--- config.mk ---
export PLATFORM = ihp-sg13g2
export DESIGN_NAME = double_pulse_monitor
export DESIGN_NICKNAME = d
export VERILOG_FILES = /design/src/rtl/dp_mon_pkg.sv /design/src/rtl/sync_edge.sv /design/src/rtl/double_pulse_monitor.sv
export SDC_FILE = /design/constraint.sdc
export NUM_CORES = 1
export LEC_CHECK = 0
export BUFFER_PORTS_ARGS = -buffer_cell sg13g2_buf_2
export CELL_PAD_IN_SITES_DETAIL_PLACEMENT = 1
export CELL_PAD_IN_SITES_GLOBAL_PLACEMENT = 2
export CORE_ASPECT_RATIO = 1.4
export CORE_MARGIN = 25
export CORE_UTILIZATION = 36
export CTS_BUF_LIST = sg13g2_buf_4
export DETAILED_ROUTE_END_ITERATION = 12
export GPL_TIMING_DRIVEN = 0
export MAX_ROUTING_LAYER = Metal4
export PLACE_DENSITY_LB_ADDON = 0.1
export SYNTH_ARGS = -nofsm -noshare
export SYNTH_HDL_FRONTEND = slang
export SYNTH_SLANG_ARGS = --single-unit
--- constraint.sdc ---
create_clock -name clk -period 1.28 [get_ports clk]
set_input_delay 0.128 -clock clk [delete_from_list [all_inputs] [get_ports clk]]
set_output_delay 0.128 -clock clk [all_outputs]
set_load 0.01 [all_outputs]
--- src/rtl/dp_mon_pkg.sv ---
// Shared types and default constants for the double-pulse feedback monitor.
package dp_mon_pkg;

  typedef enum logic [2:0] {
    IDLE,
    WAIT_P1,
    PULSE1,
    GAP,
    PULSE2,
    DONE
  } dp_state_e;

  localparam int unsigned DEF_CNT_W    = 24;
  localparam int unsigned DEF_TIMEOUT  = 200_000_000;
  localparam int unsigned DEF_DEAD_MIN = 200;

endpackage

--- src/rtl/sync_edge.sv ---
// Two-flop synchronizer followed by an edge register; the level and the
// rise/fall strobes come out of the same stage, so they stay aligned.
module sync_edge (
  input  logic clk,
  input  logic rst_n,
  input  logic d_i,
  output logic s_o,
  output logic rise_o,
  output logic fall_o
);

  logic meta_q;
  logic sync_q;
  logic lvl_q;
  logic rise_q;
  logic fall_q;

  always_ff @(posedge clk or negedge rst_n) begin
    if (!rst_n) begin
      meta_q <= 1'b0;
      sync_q <= 1'b0;
      lvl_q  <= 1'b0;
      rise_q <= 1'b0;
      fall_q <= 1'b0;
    end else begin
      meta_q <= d_i;
      sync_q <= meta_q;
      lvl_q  <= sync_q;
      rise_q <= sync_q & ~lvl_q;
      fall_q <= ~sync_q & lvl_q;
    end
  end

  assign s_o    = lvl_q;
  assign rise_o = rise_q;
  assign fall_o = fall_q;

endmodule

--- src/rtl/double_pulse_monitor.sv ---
// Measures pulse1 / gap / pulse2 widths of the high-side gate feedback and
// flags overlap, dead-time and timeout faults; one record per accepted arm.
module double_pulse_monitor
  import dp_mon_pkg::*;
#(
  parameter int unsigned CNT_W    = DEF_CNT_W,
  parameter int unsigned TIMEOUT  = DEF_TIMEOUT,
  parameter int unsigned DEAD_MIN = DEF_DEAD_MIN
) (
  input  logic             clk,
  input  logic             rst_n,
  input  logic             arm,
  input  logic             fb_hi,
  input  logic             fb_lo,
  output logic             busy,
  output logic             meas_valid,
  output logic [CNT_W-1:0] t_pulse1,
  output logic [CNT_W-1:0] t_gap,
  output logic [CNT_W-1:0] t_pulse2,
  output logic             err_overlap,
  output logic             err_dead,
  output logic             err_timeout
);

  localparam int unsigned RES_W = $clog2(TIMEOUT + 1);
  localparam int unsigned DW    = $clog2(DEAD_MIN + 1);

  logic hi_s, hi_rise, hi_fall;
  logic lo_s, lo_rise, lo_fall;

  sync_edge u_sync_hi (
    .clk    (clk),
    .rst_n  (rst_n),
    .d_i    (fb_hi),
    .s_o    (hi_s),
    .rise_o (hi_rise),
    .fall_o (hi_fall)
  );

  sync_edge u_sync_lo (
    .clk    (clk),
    .rst_n  (rst_n),
    .d_i    (fb_lo),
    .s_o    (lo_s),
    .rise_o (lo_rise),
    .fall_o (lo_fall)
  );

  dp_state_e        state_q;
  logic [RES_W-1:0] res_q;
  logic [DW-1:0]    hi_low_q, lo_low_q;
  logic [CNT_W-1:0] t_pulse1_q, t_gap_q, t_pulse2_q;
  logic             busy_q, meas_valid_q;
  logic             err_overlap_q, err_dead_q, err_timeout_q;

  logic active, overlap, timeout, abort, dead_viol, leave;

  function automatic logic [CNT_W-1:0] sat_inc(input logic [CNT_W-1:0] x);
    return (&x) ? x : x + CNT_W'(1);
  endfunction

  always_comb begin
    active    = (state_q != IDLE) && (state_q != DONE);
    overlap   = active && hi_s && lo_s;
    timeout   = active && (res_q == RES_W'(TIMEOUT - 1));
    abort     = overlap || timeout;
    dead_viol = active && ((hi_rise && (lo_low_q < DW'(DEAD_MIN))) ||
                           (lo_rise && (hi_low_q < DW'(DEAD_MIN))));
    unique case (state_q)
      IDLE:          leave = arm;
      WAIT_P1, GAP:  leave = hi_rise;
      PULSE1,PULSE2: leave = hi_fall;
      DONE:          leave = 1'b1;
      default:       leave = 1'b0;
    endcase
    leave = leave || abort;
  end

  // Low-time counters restart at 1 on the falling edge and saturate at DEAD_MIN.
  always_ff @(posedge clk or negedge rst_n) begin
    if (!rst_n) begin
      hi_low_q <= '0;
      lo_low_q <= '0;
    end else begin
      if (hi_s)                          hi_low_q <= '0;
      else if (hi_fall)                  hi_low_q <= DW'(1);
      else if (hi_low_q < DW'(DEAD_MIN)) hi_low_q <= hi_low_q + DW'(1);
      if (lo_s)                          lo_low_q <= '0;
      else if (lo_fall)                  lo_low_q <= DW'(1);
      else if (lo_low_q < DW'(DEAD_MIN)) lo_low_q <= lo_low_q + DW'(1);
    end
  end

  // Width counters advance as usual in an abort cycle; abort only redirects the state.
  always_ff @(posedge clk or negedge rst_n) begin
    if (!rst_n) begin
      state_q       <= IDLE;
      res_q         <= '0;
      t_pulse1_q    <= '0;
      t_gap_q       <= '0;
      t_pulse2_q    <= '0;
      busy_q        <= 1'b0;
      meas_valid_q  <= 1'b0;
      err_overlap_q <= 1'b0;
      err_dead_q    <= 1'b0;
      err_timeout_q <= 1'b0;
    end else begin
      meas_valid_q <= 1'b0;
      res_q        <= (!active || leave) ? '0 : res_q + RES_W'(1);
      if (dead_viol) err_dead_q <= 1'b1;

      unique case (state_q)
        IDLE: if (arm) begin
          state_q       <= WAIT_P1;
          busy_q        <= 1'b1;
          t_pulse1_q    <= '0;
          t_gap_q       <= '0;
          t_pulse2_q    <= '0;
          err_overlap_q <= 1'b0;
          err_dead_q    <= 1'b0;
          err_timeout_q <= 1'b0;
        end
        WAIT_P1: if (hi_rise) begin
          t_pulse1_q <= CNT_W'(1);
          state_q    <= PULSE1;
        end
        PULSE1: if (hi_fall) begin
          t_gap_q <= CNT_W'(1);
          state_q <= GAP;
        end else begin
          t_pulse1_q <= sat_inc(t_pulse1_q);
        end
        GAP: if (hi_rise) begin
          t_pulse2_q <= CNT_W'(1);
          state_q    <= PULSE2;
        end else begin
          t_gap_q <= sat_inc(t_gap_q);
        end
        PULSE2: if (hi_fall) begin
          state_q <= DONE;
        end else begin
          t_pulse2_q <= sat_inc(t_pulse2_q);
        end
        DONE:    state_q <= IDLE;
        default: state_q <= IDLE;
      endcase

      if (abort) state_q <= DONE;
      if (overlap) err_overlap_q <= 1'b1;
      if (timeout) err_timeout_q <= 1'b1;
      if (abort || (state_q == PULSE2 && hi_fall)) begin
        meas_valid_q <= 1'b1;
        busy_q       <= 1'b0;
      end
    end
  end

  assign busy        = busy_q;
  assign meas_valid  = meas_valid_q;
  assign t_pulse1    = t_pulse1_q;
  assign t_gap       = t_gap_q;
  assign t_pulse2    = t_pulse2_q;
  assign err_overlap = err_overlap_q;
  assign err_dead    = err_dead_q;
  assign err_timeout = err_timeout_q;

endmodule

==> impl_metrics.tcl, run 1 <==
set metrics [dict create \
    ios 82 \
    critPathSlowestCell "and4_2" \
    whs_ns 0.134 \
    drv_fanout 1 \
    drive_gt1_share_pct 32.5 \
    grt_pass1_vias 6994 \
    cp_max_fo 5 \
    synth_compound_area_share_pct 11.3 \
    syn-num-nets 787 \
    layout.core_utilization_pct 49.7 \
    synth_area_sq_um 12800 \
    drc_errors 0 \
    dp_hpwl_um 22000 \
    fin_worst_skew_ns 0.0108 \
    cpMostUsedCell "and4_2" \
    final.min_clock_period_ns 1.42 \
    h-tree-depth 5 \
    nWellTaps 0 \
    violations "fanout limit, setup timing" \
    core_sq_um 34700 \
    ff2ff_setup_slack_ns -0.14 \
    seqPwrFrac_pct 47.4 \
    clkPwrFrac_pct 19.7 \
    fin_ws_ns -0.136 \
    final_cells 1132 \
    area_growth_pct 35.1 \
    drv_cap 0 \
    dieWidth_um 209 \
    avgSynthCellArea_sq_um 16.3 \
    critical_path.cell_chain "and4_2 -> and4_2 -> and4_1 -> buf_8 -> buf_2 -> nand4_1 -> xor2_1 -> nor2_1" \
    start_util_pct 36.8 \
    finalPower_mw 12.9 \
    ant_nets 0 \
    cts_buffers 49 \
    clock-root-buffer "buf_4" \
    finalCritPeriodShare_pct 111 \
    synth-simple-area-share_pct 25.6 \
    synthMuxAreaShare_pct 0.710 \
    cts_max_path_buffers 3 \
    finalSetupViolCount 72 \
    die_area_sq_um 57100 \
    chipHeight_um 273 \
    diodes 0 \
    leakage_nw 1090 \
    max_freq_mhz 706 \
    grt_pass1_wl_um 49100 \
    grt_overflow 0 \
    rsz0062_at_grt "yes" \
    yosys_register_bits 134 \
    wl_per_cell_um 28.7 \
    max_stage_delay_ns 0.21 \
    synth_flop_cell "dfrbpq_1" \
    grt_max_degree 17 \
    core.rowCount 58 \
    synth_cell_types 34 \
    status "finished, violations left" \
    worst_hold_path_type "in -> async" \
    synth_comb_area_leader "simple AND/OR/NAND/NOR gates" \
    synth-xor-area-share_pct 5.80 \
    insertion_delay_ns 0.39 \
    p_int_mw 9.76 \
    port_buffers 81 \
    slew_headroom_pct 89.5 \
    crit_type "reg -> reg" \
    gp_congestion 0.645 \
    grt_antenna_before_repair 0 \
    grt_usage_pct 10.2 \
    ys_seq_area_share_pct 51.4 \
    tightest_slew_ns 0.262 \
    drt_iter0_markers 378 \
    cts_tree "built" \
    fin_nets 1132 \
    peakVddDrop_v 0.00865 \
    startpoint_type "register" \
    drv_slew 0 \
    syn_inst 782 \
    clkTransAtPathRegs_ns 0.04 \
    cp_data_required_time_ns 1.54 \
    final_hold_viol_count 0 \
    switchingPower_mw 3.18 \
    crit_arrival_ns 1.68 \
    yosys_warnings 1 \
    power_density_nw_per_um2 749 \
    numClockSinks 134 \
    dp.cells 909 \
    p_comb_share_pct 32.9 \
    wirelength_um 32500 \
    crit_path_end_kind "register" \
    viasPerCell 5.93 \
    dr.pass1.iters 6 \
    vias 6717 \
    swShare_pct 24.6 \
]
## repair_timing
action,CTS,global route
pin swaps,77,86
endpoints found under the setup margin,105,104
hold buffers,2,0
resized for setup,178,86
endpoints found under the hold margin,2,0
setup buffers,118,69
## power by group through the flow
stage,registers [mW],clock network [mW],logic (mW)
2_1_floorplan,6.17,0,1.30
4_1_cts,6.15,2.60,3.58
3_3_place_gp,6.17,0,1.99
5_1_grt,6.14,2.81,4.56
6_report,6.13,2.55,4.25
3_5_place_dp,6.16,0,2.23
## stage by stage
step | setup WS (ns) | cell area, sq um | setup TNS, ns
global route | -0.251 | 17300 | -12.32
floorplan | -0.0605 | 12800 | -0.0713
CTS | -0.130 | 16300 | -3.48
finish | -0.136 | 17300 | -4.99
global placement | -0.822 | 13600 | -126.30
detailed placement | -0.778 | 13900 | -45.84
## cells in the mapped netlist (4+ instances only)
library cell / n / area (sq um)
or2_1: 13 / 118
nand2b_1: 13 / 118
and4_1: 14 / 203
dfrbpq_1: 134 / 6560
a22oi_1: 9 / 97.6
nor3_1: 22 / 200
o21ai_1: 85 / 771
nand3b_1: 4 / 50.8
buf_4: 5 / 72.6
mux2_1: 5 / 90.7
or3_1: 11 / 140
buf_2: 17 / 154
nor2_1: 98 / 711
buf_1: 28 / 203
nor4_1: 10 / 109
nor2b_1: 8 / 72.6
a21oi_1: 46 / 417
and3_1: 13 / 165
nand3_1: 44 / 399
nor3_2: 5 / 81.6
a21o_1: 10 / 127
xor2_1: 39 / 566
inv_1: 28 / 152
xnor2_1: 12 / 174
nand2_1: 57 / 414
nand4_1: 20 / 218
and2_1: 19 / 172
## cells by family (layout without fill, tap and decap cells)
family,after synthesis,count (layout)
XOR/XNOR,51,51
flip-flops,134,134
multiplexers,5,5
AO/OA/AOI/OAI,152,152
AND/OR/NAND/NOR,358,358
buffers and inverters,82,432
## sequential cells by signal (all words and copies together) (netlist names), 3 cells and up
register	count
res_q	28
t_gap	24
t_pulse1	24
t_pulse2	24
hi_low_q	8
lo_low_q	8
state_q	3
## area by class of cell
type                            count  area [sq um]
Sequential cell                   134          6670
Fill cell                        2385         17500
Buffer                             35           506
Multi-Input combinational cell    566          5950
Clock buffer                       49           711
Timing Repair Buffer              312          3220
Clock inverter                      7          38.1
Inverter                           29           160
## critical path, delay by kind of cell, from the launching register on
kind	cells	cell delay (ns)
AND/OR/NAND/NOR	5	0.80
flip-flops	1	0.19
buffers and inverters	2	0.16
XOR/XNOR	1	0.15
## layout by cell type, fill, tap and decap left out, drive strengths merged, types with 12 or more instances in the layout
cell,count
a21oi,46
and2,19
and3,13
and4,15
buf,394
dfrbpq,134
inv,36
nand2,59
nand2b,13
nand3,44
nand4,20
nor2,98
nor3,27
o21ai,85
or2,13
xnor2,12
xor2,39
## worst paths after layout
kind,start,endpoint,cells past startpoint
min,rst_n,t_pulse2[8],2
max,res_q[2],res_q[22],8
max in group asynchronous,rst_n,t_pulse1[7],4
max reg2reg,res_q[2],res_q[22],8
min in group clk,arm,t_gap[23],6
min reg2reg,u_sync_lo.meta_q,u_sync_lo.sync_q,0
## routing by layer
layer	global-route usage, %	vias up	wire, um
Metal1	-	3500	-
Metal2	19.7	3117	19100
Metal3	10.5	100	12800
Metal4	0.201	0	630
Metal5	-	-	0
Note: power is estimated with default switching activity, not from simulation.
==> inputs of run 2 (changes only) <==
==> constraint.sdc (replaced) <==
create_clock -name clk -period 1.3 [get_ports clk]
set_input_delay 0.13 -clock clk [delete_from_list [all_inputs] [get_ports clk]]
set_output_delay 0.13 -clock clk [all_outputs]
set_load 0.01 [all_outputs]
==> impl_metrics.tcl, run 2 (same netlist as run 1, synthesis figures left out) <==
set metrics [dict create \
    status "finished, violations left" \
    violations "fanout limit, setup timing" \
    wl_per_cell_um 29.0 \
    vias 6673 \
    worst_hold_path_type "in -> reg" \
    dp_hpwl_um 22100 \
    cp_max_fo 8 \
    h-tree-depth 5 \
    gp_congestion 0.609 \
    grt_pass1_wl_um 48400 \
    max_freq_mhz 710 \
    cts_tree "built" \
    wl_metal2_um 18200 \
    drv_slew 0 \
    wl_metal4_um 490 \
    dp.cells 908 \
    top_register "res_q" \
    area_growth_pct 31.6 \
    wirelength_um 31600 \
    rsz0062_at_grt "yes" \
    swShare_pct 24.8 \
    grt_overflow 0 \
    seqCellArea_sq_um 6670 \
    fin_worst_skew_ns 0.0128 \
    wl_metal3_um 12800 \
    ant_nets 0 \
    die_area_sq_um 57100 \
    clock-root-buffer "buf_4" \
    numClockSinks 134 \
    top_layer_used "Metal4" \
    leakage_nw 1130 \
    num-fill-cells 2340 \
    p_comb_share_pct 30.6 \
    peakVddDrop_v 0.0100 \
    start_util_pct 36.8 \
    port_buffers 81 \
    fin_nets 1087 \
    multi_input_area_sq_um 5940 \
    whs_ns 0.189 \
    drt_iter0_markers 323 \
    final_cells 1088 \
    final_common_cell "buf_1" \
    slew_headroom_pct 88.8 \
    p_int_mw 9.33 \
    grt_antenna_before_repair 0 \
    core.rowCount 58 \
    crit_type "reg -> reg" \
    cp_data_required_time_ns 1.58 \
    dr.pass1.iters 4 \
    dieWidth_um 209 \
    fin_ws_ns -0.108 \
    seqPwrFrac_pct 49.0 \
    nWellTaps 0 \
    final.min_clock_period_ns 1.41 \
    design_area_sq_um 16800 \
    drv_cap 0 \
    clkPwrFrac_pct 20.4 \
    largest_reg_flops 28 \
    dpl_cell_area_sq_um 13900 \
    drc_errors 0 \
    cts_buffers 49 \
    drv_fanout 1 \
    finalCritPeriodShare_pct 108 \
    final_hold_viol_count 0 \
    diodes 0 \
    viasPerCell 6.13 \
    layout_common_cells "buf_1, buf_2, o21ai_1" \
    grt_max_degree 17 \
    startpoint_type "register" \
    crit_arrival_ns 1.69 \
    power_density_nw_per_um2 738 \
    cts_max_path_buffers 3 \
    ios 82 \
    clkTransAtPathRegs_ns 0.04 \
    insertion_delay_ns 0.40 \
    switchingPower_mw 3.07 \
    grt_pass1_vias 7007 \
    crit_path_end_kind "register" \
    drive_gt1_share_pct 33.2 \
    core_sq_um 34700 \
    tightest_slew_ns 0.282 \
    finalSetupViolCount 68 \
    grt_usage_pct 10.0 \
    chipHeight_um 273 \
    tns_ns -2.31 \
]
-- run 2: worst paths after layout --
kind                                  start                to  slack [ns]  depth (start not counted)
setup / recovery                   res_q[3]         res_q[23]       -0.11                          8
hold / removal                          arm         t_gap[22]        0.19                          6
setup reg to reg                   res_q[3]         res_q[23]       -0.11                          8
hold reg to reg            u_sync_lo.meta_q  u_sync_lo.sync_q        0.20                          0
max in group asynchronous             rst_n          t_gap[3]        0.30                          5
min in group asynchronous             rst_n     u_sync_lo.s_o        0.29                          3
-- run 2: worst max-delay path: stages, from the launching register on --
cell and delay [ns]:
dfrbpq_2 0.19, and4_2 0.20, and4_1 0.18, buf_8 0.09, and4_1 0.15, buf_8 0.09
nand3_1 0.14, or3_1 0.20, a21oi_2 0.07
-- run 2: power by group through the flow --
stage	sequential, mW	clock [mW]	combinational (mW)
after floorplan	6.07	0	1.26
after global placement	6.10	0	1.90
after CTS	6.08	2.57	3.00
final	6.08	2.53	3.79
after global routing	6.11	2.79	4.08
after detailed placement	6.09	0	2.10
-- run 2: routing by layer --
layer   vias up  global-route usage, %
Metal1     3410                      -
Metal2     3172                   19.4
Metal3       91                   10.4
Metal4        0                  0.170
Metal5        -                      -
-- run 2: cell type report --
class                      instances  area share, %
clock buffer                      49           4.23
multi-input combinational        566           35.3
sequential                       134           39.6
clock inverter                     8          0.259
buffer                            35           3.03
inverter                          29          0.960
timing repair buffer             267           16.5
-- run 2: metrics by stage --
stage / power [mW] / worst slack, ns / utilization (%)
floorplan: 7.32 / -0.0409 / -
CTS: 11.6 / -0.0830 / 45.7
finish: 12.4 / -0.108 / 48.4
global placement: 7.99 / -0.834 / 39.0
global route: 13.0 / -0.195 / 48.4
detailed placement: 8.19 / -0.712 / 40.0
-- run 2: timing repair --
| item | 4_1_cts | 5_1_grt |
|---|---|---|
| setup buffers | 87 | 55 |
| hold buffers | 2 | 0 |
| setup endpoints to repair | 105 | 99 |
| endpoints found under the hold margin | 2 | 0 |
| pin swaps | 51 | 85 |
| resized for setup | 156 | 92 |
==> inputs of run 3 (changes only) <==
--- a/config.mk
+++ b/config.mk
@@ -10,12 +10,13 @@
 export CELL_PAD_IN_SITES_GLOBAL_PLACEMENT = 2
 export CORE_ASPECT_RATIO = 1.4
 export CORE_MARGIN = 25
-export CORE_UTILIZATION = 36
+export CORE_UTILIZATION = 40
 export CTS_BUF_LIST = sg13g2_buf_4
 export DETAILED_ROUTE_END_ITERATION = 12
 export GPL_TIMING_DRIVEN = 0
 export MAX_ROUTING_LAYER = Metal4
 export PLACE_DENSITY_LB_ADDON = 0.1
+export SLEW_MARGIN = 20
 export SYNTH_ARGS = -nofsm -noshare
 export SYNTH_HDL_FRONTEND = slang
 export SYNTH_SLANG_ARGS = --single-unit
==> constraint.sdc (replaced) <==
create_clock -name clk -period 1.43 [get_ports clk]
set_input_delay 0.143 -clock clk [delete_from_list [all_inputs] [get_ports clk]]
set_output_delay 0.143 -clock clk [all_outputs]
set_load 0.01 [all_outputs]
==> impl_metrics.tcl, run 3 (same netlist as run 1, synthesis figures left out) <==
set metrics [dict create \
    drv_fanout 1 \
    viasPerCell 6.13 \
    drt_iter0_markers 355 \
    peakVddDrop_v 0.0151 \
    min-delay-start "u_sync_lo.meta_q" \
    grt_max_degree 17 \
    finalCritPeriodShare_pct 99.6 \
    power_density_nw_per_um2 655 \
    grt_pass1_vias 6668 \
    cp_data_required_time_ns 1.70 \
    top_register "res_q" \
    hold_end "u_sync_lo.sync_q" \
    cts_tree "built" \
    worstHoldPathCells 0 \
    area_growth_pct 28.0 \
    drv_cap 0 \
    tightest_slew_ns 0.250 \
    final_common_cell "buf_1" \
    crit_arrival_ns 1.69 \
    vias 6660 \
    cp_max_fo 8 \
    final.min_clock_period_ns 1.42 \
    core_sq_um 31200 \
    ant_nets 0 \
    start_util_pct 40.9 \
    slew_headroom_pct 90.0 \
    worst_hold_path_type "reg -> reg" \
    seqCellArea_sq_um 6650 \
    finalSetupViolCount 0 \
    h-tree-depth 5 \
    grt_overflow 0 \
    ios 82 \
    fin_worst_skew_ns 0.0117 \
    layout_common_cells "buf_1, buf_2, dfrbpq_1" \
    insertion_delay_ns 0.39 \
    reg2reg_to "res_q[16]" \
    final_hold_viol_count 0 \
    ff2ff_setup_slack_ns 0.006 \
    die_area_sq_um 52600 \
    largest_reg_flops 28 \
    whs_ns 0.195 \
    clock-root-buffer "buf_4" \
    startpoint_type "register" \
    max_freq_mhz 702 \
    cts_max_path_buffers 3 \
    fin_nets 1088 \
    nWellTaps 0 \
    cts_buffers 49 \
    diodes 0 \
    drive_gt1_share_pct 27.1 \
    clkTransAtPathRegs_ns 0.04 \
    reg2reg_from "state_q[0]" \
    crit_path_end_kind "register" \
    dieWidth_um 201 \
    multi_input_area_sq_um 5770 \
    drv_slew 0 \
    dr.pass1.iters 4 \
    drc_errors 0 \
    reg2regPathDepth 10 \
    grt_antenna_before_repair 0 \
    numClockSinks 134 \
    dp_hpwl_um 21600 \
    violations "fanout limit" \
    wirelength_um 31100 \
    grt_pass1_wl_um 46700 \
    rsz0062_at_grt "yes" \
    leakage_nw 915 \
    chipHeight_um 261 \
    port_buffers 81 \
    gp_congestion 0.620 \
    num-fill-cells 2151 \
    finalPower_mw 10.7 \
    status "finished, violations left" \
    wl_per_cell_um 28.7 \
    core.rowCount 55 \
    grt_usage_pct 10.5 \
    crit_type "reg -> reg" \
]
-- run 3: cell types whose count changed in the layout (fill, tap and decap cells not counted), sizes merged --
| cell | delta |
|---|---|
| buf | +1 |
| inv | -2 |
-- run 3: report_power, final --
part	switching [mW]	internal, mW
Clock	1.03	1.26
Sequential	0.171	5.38
Combinational	1.44	1.43
Total	2.65	8.07
-- run 3: how the worst max path moves through the flow --
stage,slack (ns),startpoint,endpoint
floorplan,0.02,res_q[0],res_q[23]
global placement,-0.68,rst_n,t_pulse1[15]
detailed placement,-0.65,res_q[0],res_q[24]
CTS,-0.001,state_q[2],res_q[16]
global route,-0.08,res_q[14],res_q[24]
finish,0.006,state_q[0],res_q[16]
-- run 3: layout make-up --
type / count / share of cell area [%]
Clock inverter: 6 / 0.200
Timing Repair Buffer: 264 / 15.4
Multi-Input combinational cell: 566 / 35.3
Buffer: 39 / 3.07
Sequential cell: 134 / 40.7
Inverter: 29 / 0.988
Clock buffer: 49 / 4.35
-- run 3: timing repair --
action                                  4_1_cts  5_1_grt
pin swaps                                    29       78
endpoints found under the setup margin       99       88
endpoints found under the hold margin         2        0
gates resized for setup                      92       88
hold buffers                                  2        0
setup buffers                                45       92
-- run 3: critical path: stages, from the launching register on --
cell,delay (ns)
dfrbpq_2,0.23
or2_1,0.13
a21oi_2,0.12
nor4_2,0.07
buf_1,0.07
a21o_2,0.15
nand3b_1,0.19
buf_8,0.14
buf_16,0.08
buf_16,0.07
nor2_2,0.05
-- run 3: metrics by stage --
step                std cells  worst slack [ns]  instance area [sq um]  util [%]  TNS (ns)
floorplan                 782            0.0176                  12800         -         0
global placement          863            -0.677                  13500      43.2    -90.89
detailed placement        909            -0.654                  13800      44.3    -32.53
CTS                      1002          -0.00122                  15200      48.7  -0.00122
global route             1087           -0.0799                  16300      52.3     -2.82
finish                   1087           0.00564                  16300      52.3         0
-- run 3: routing by layer --
| layer | GRT usage (%) | vias to the layer above | routed length [um] |
|---|---|---|---|
| Metal3 | 10.9 | 111 | 12500 |
| Metal4 | 0 | 0 | 570 |
| Metal5 | - | - | 0 |
| Metal2 | 20.5 | 3143 | 18000 |
| Metal1 | - | 3406 | - |
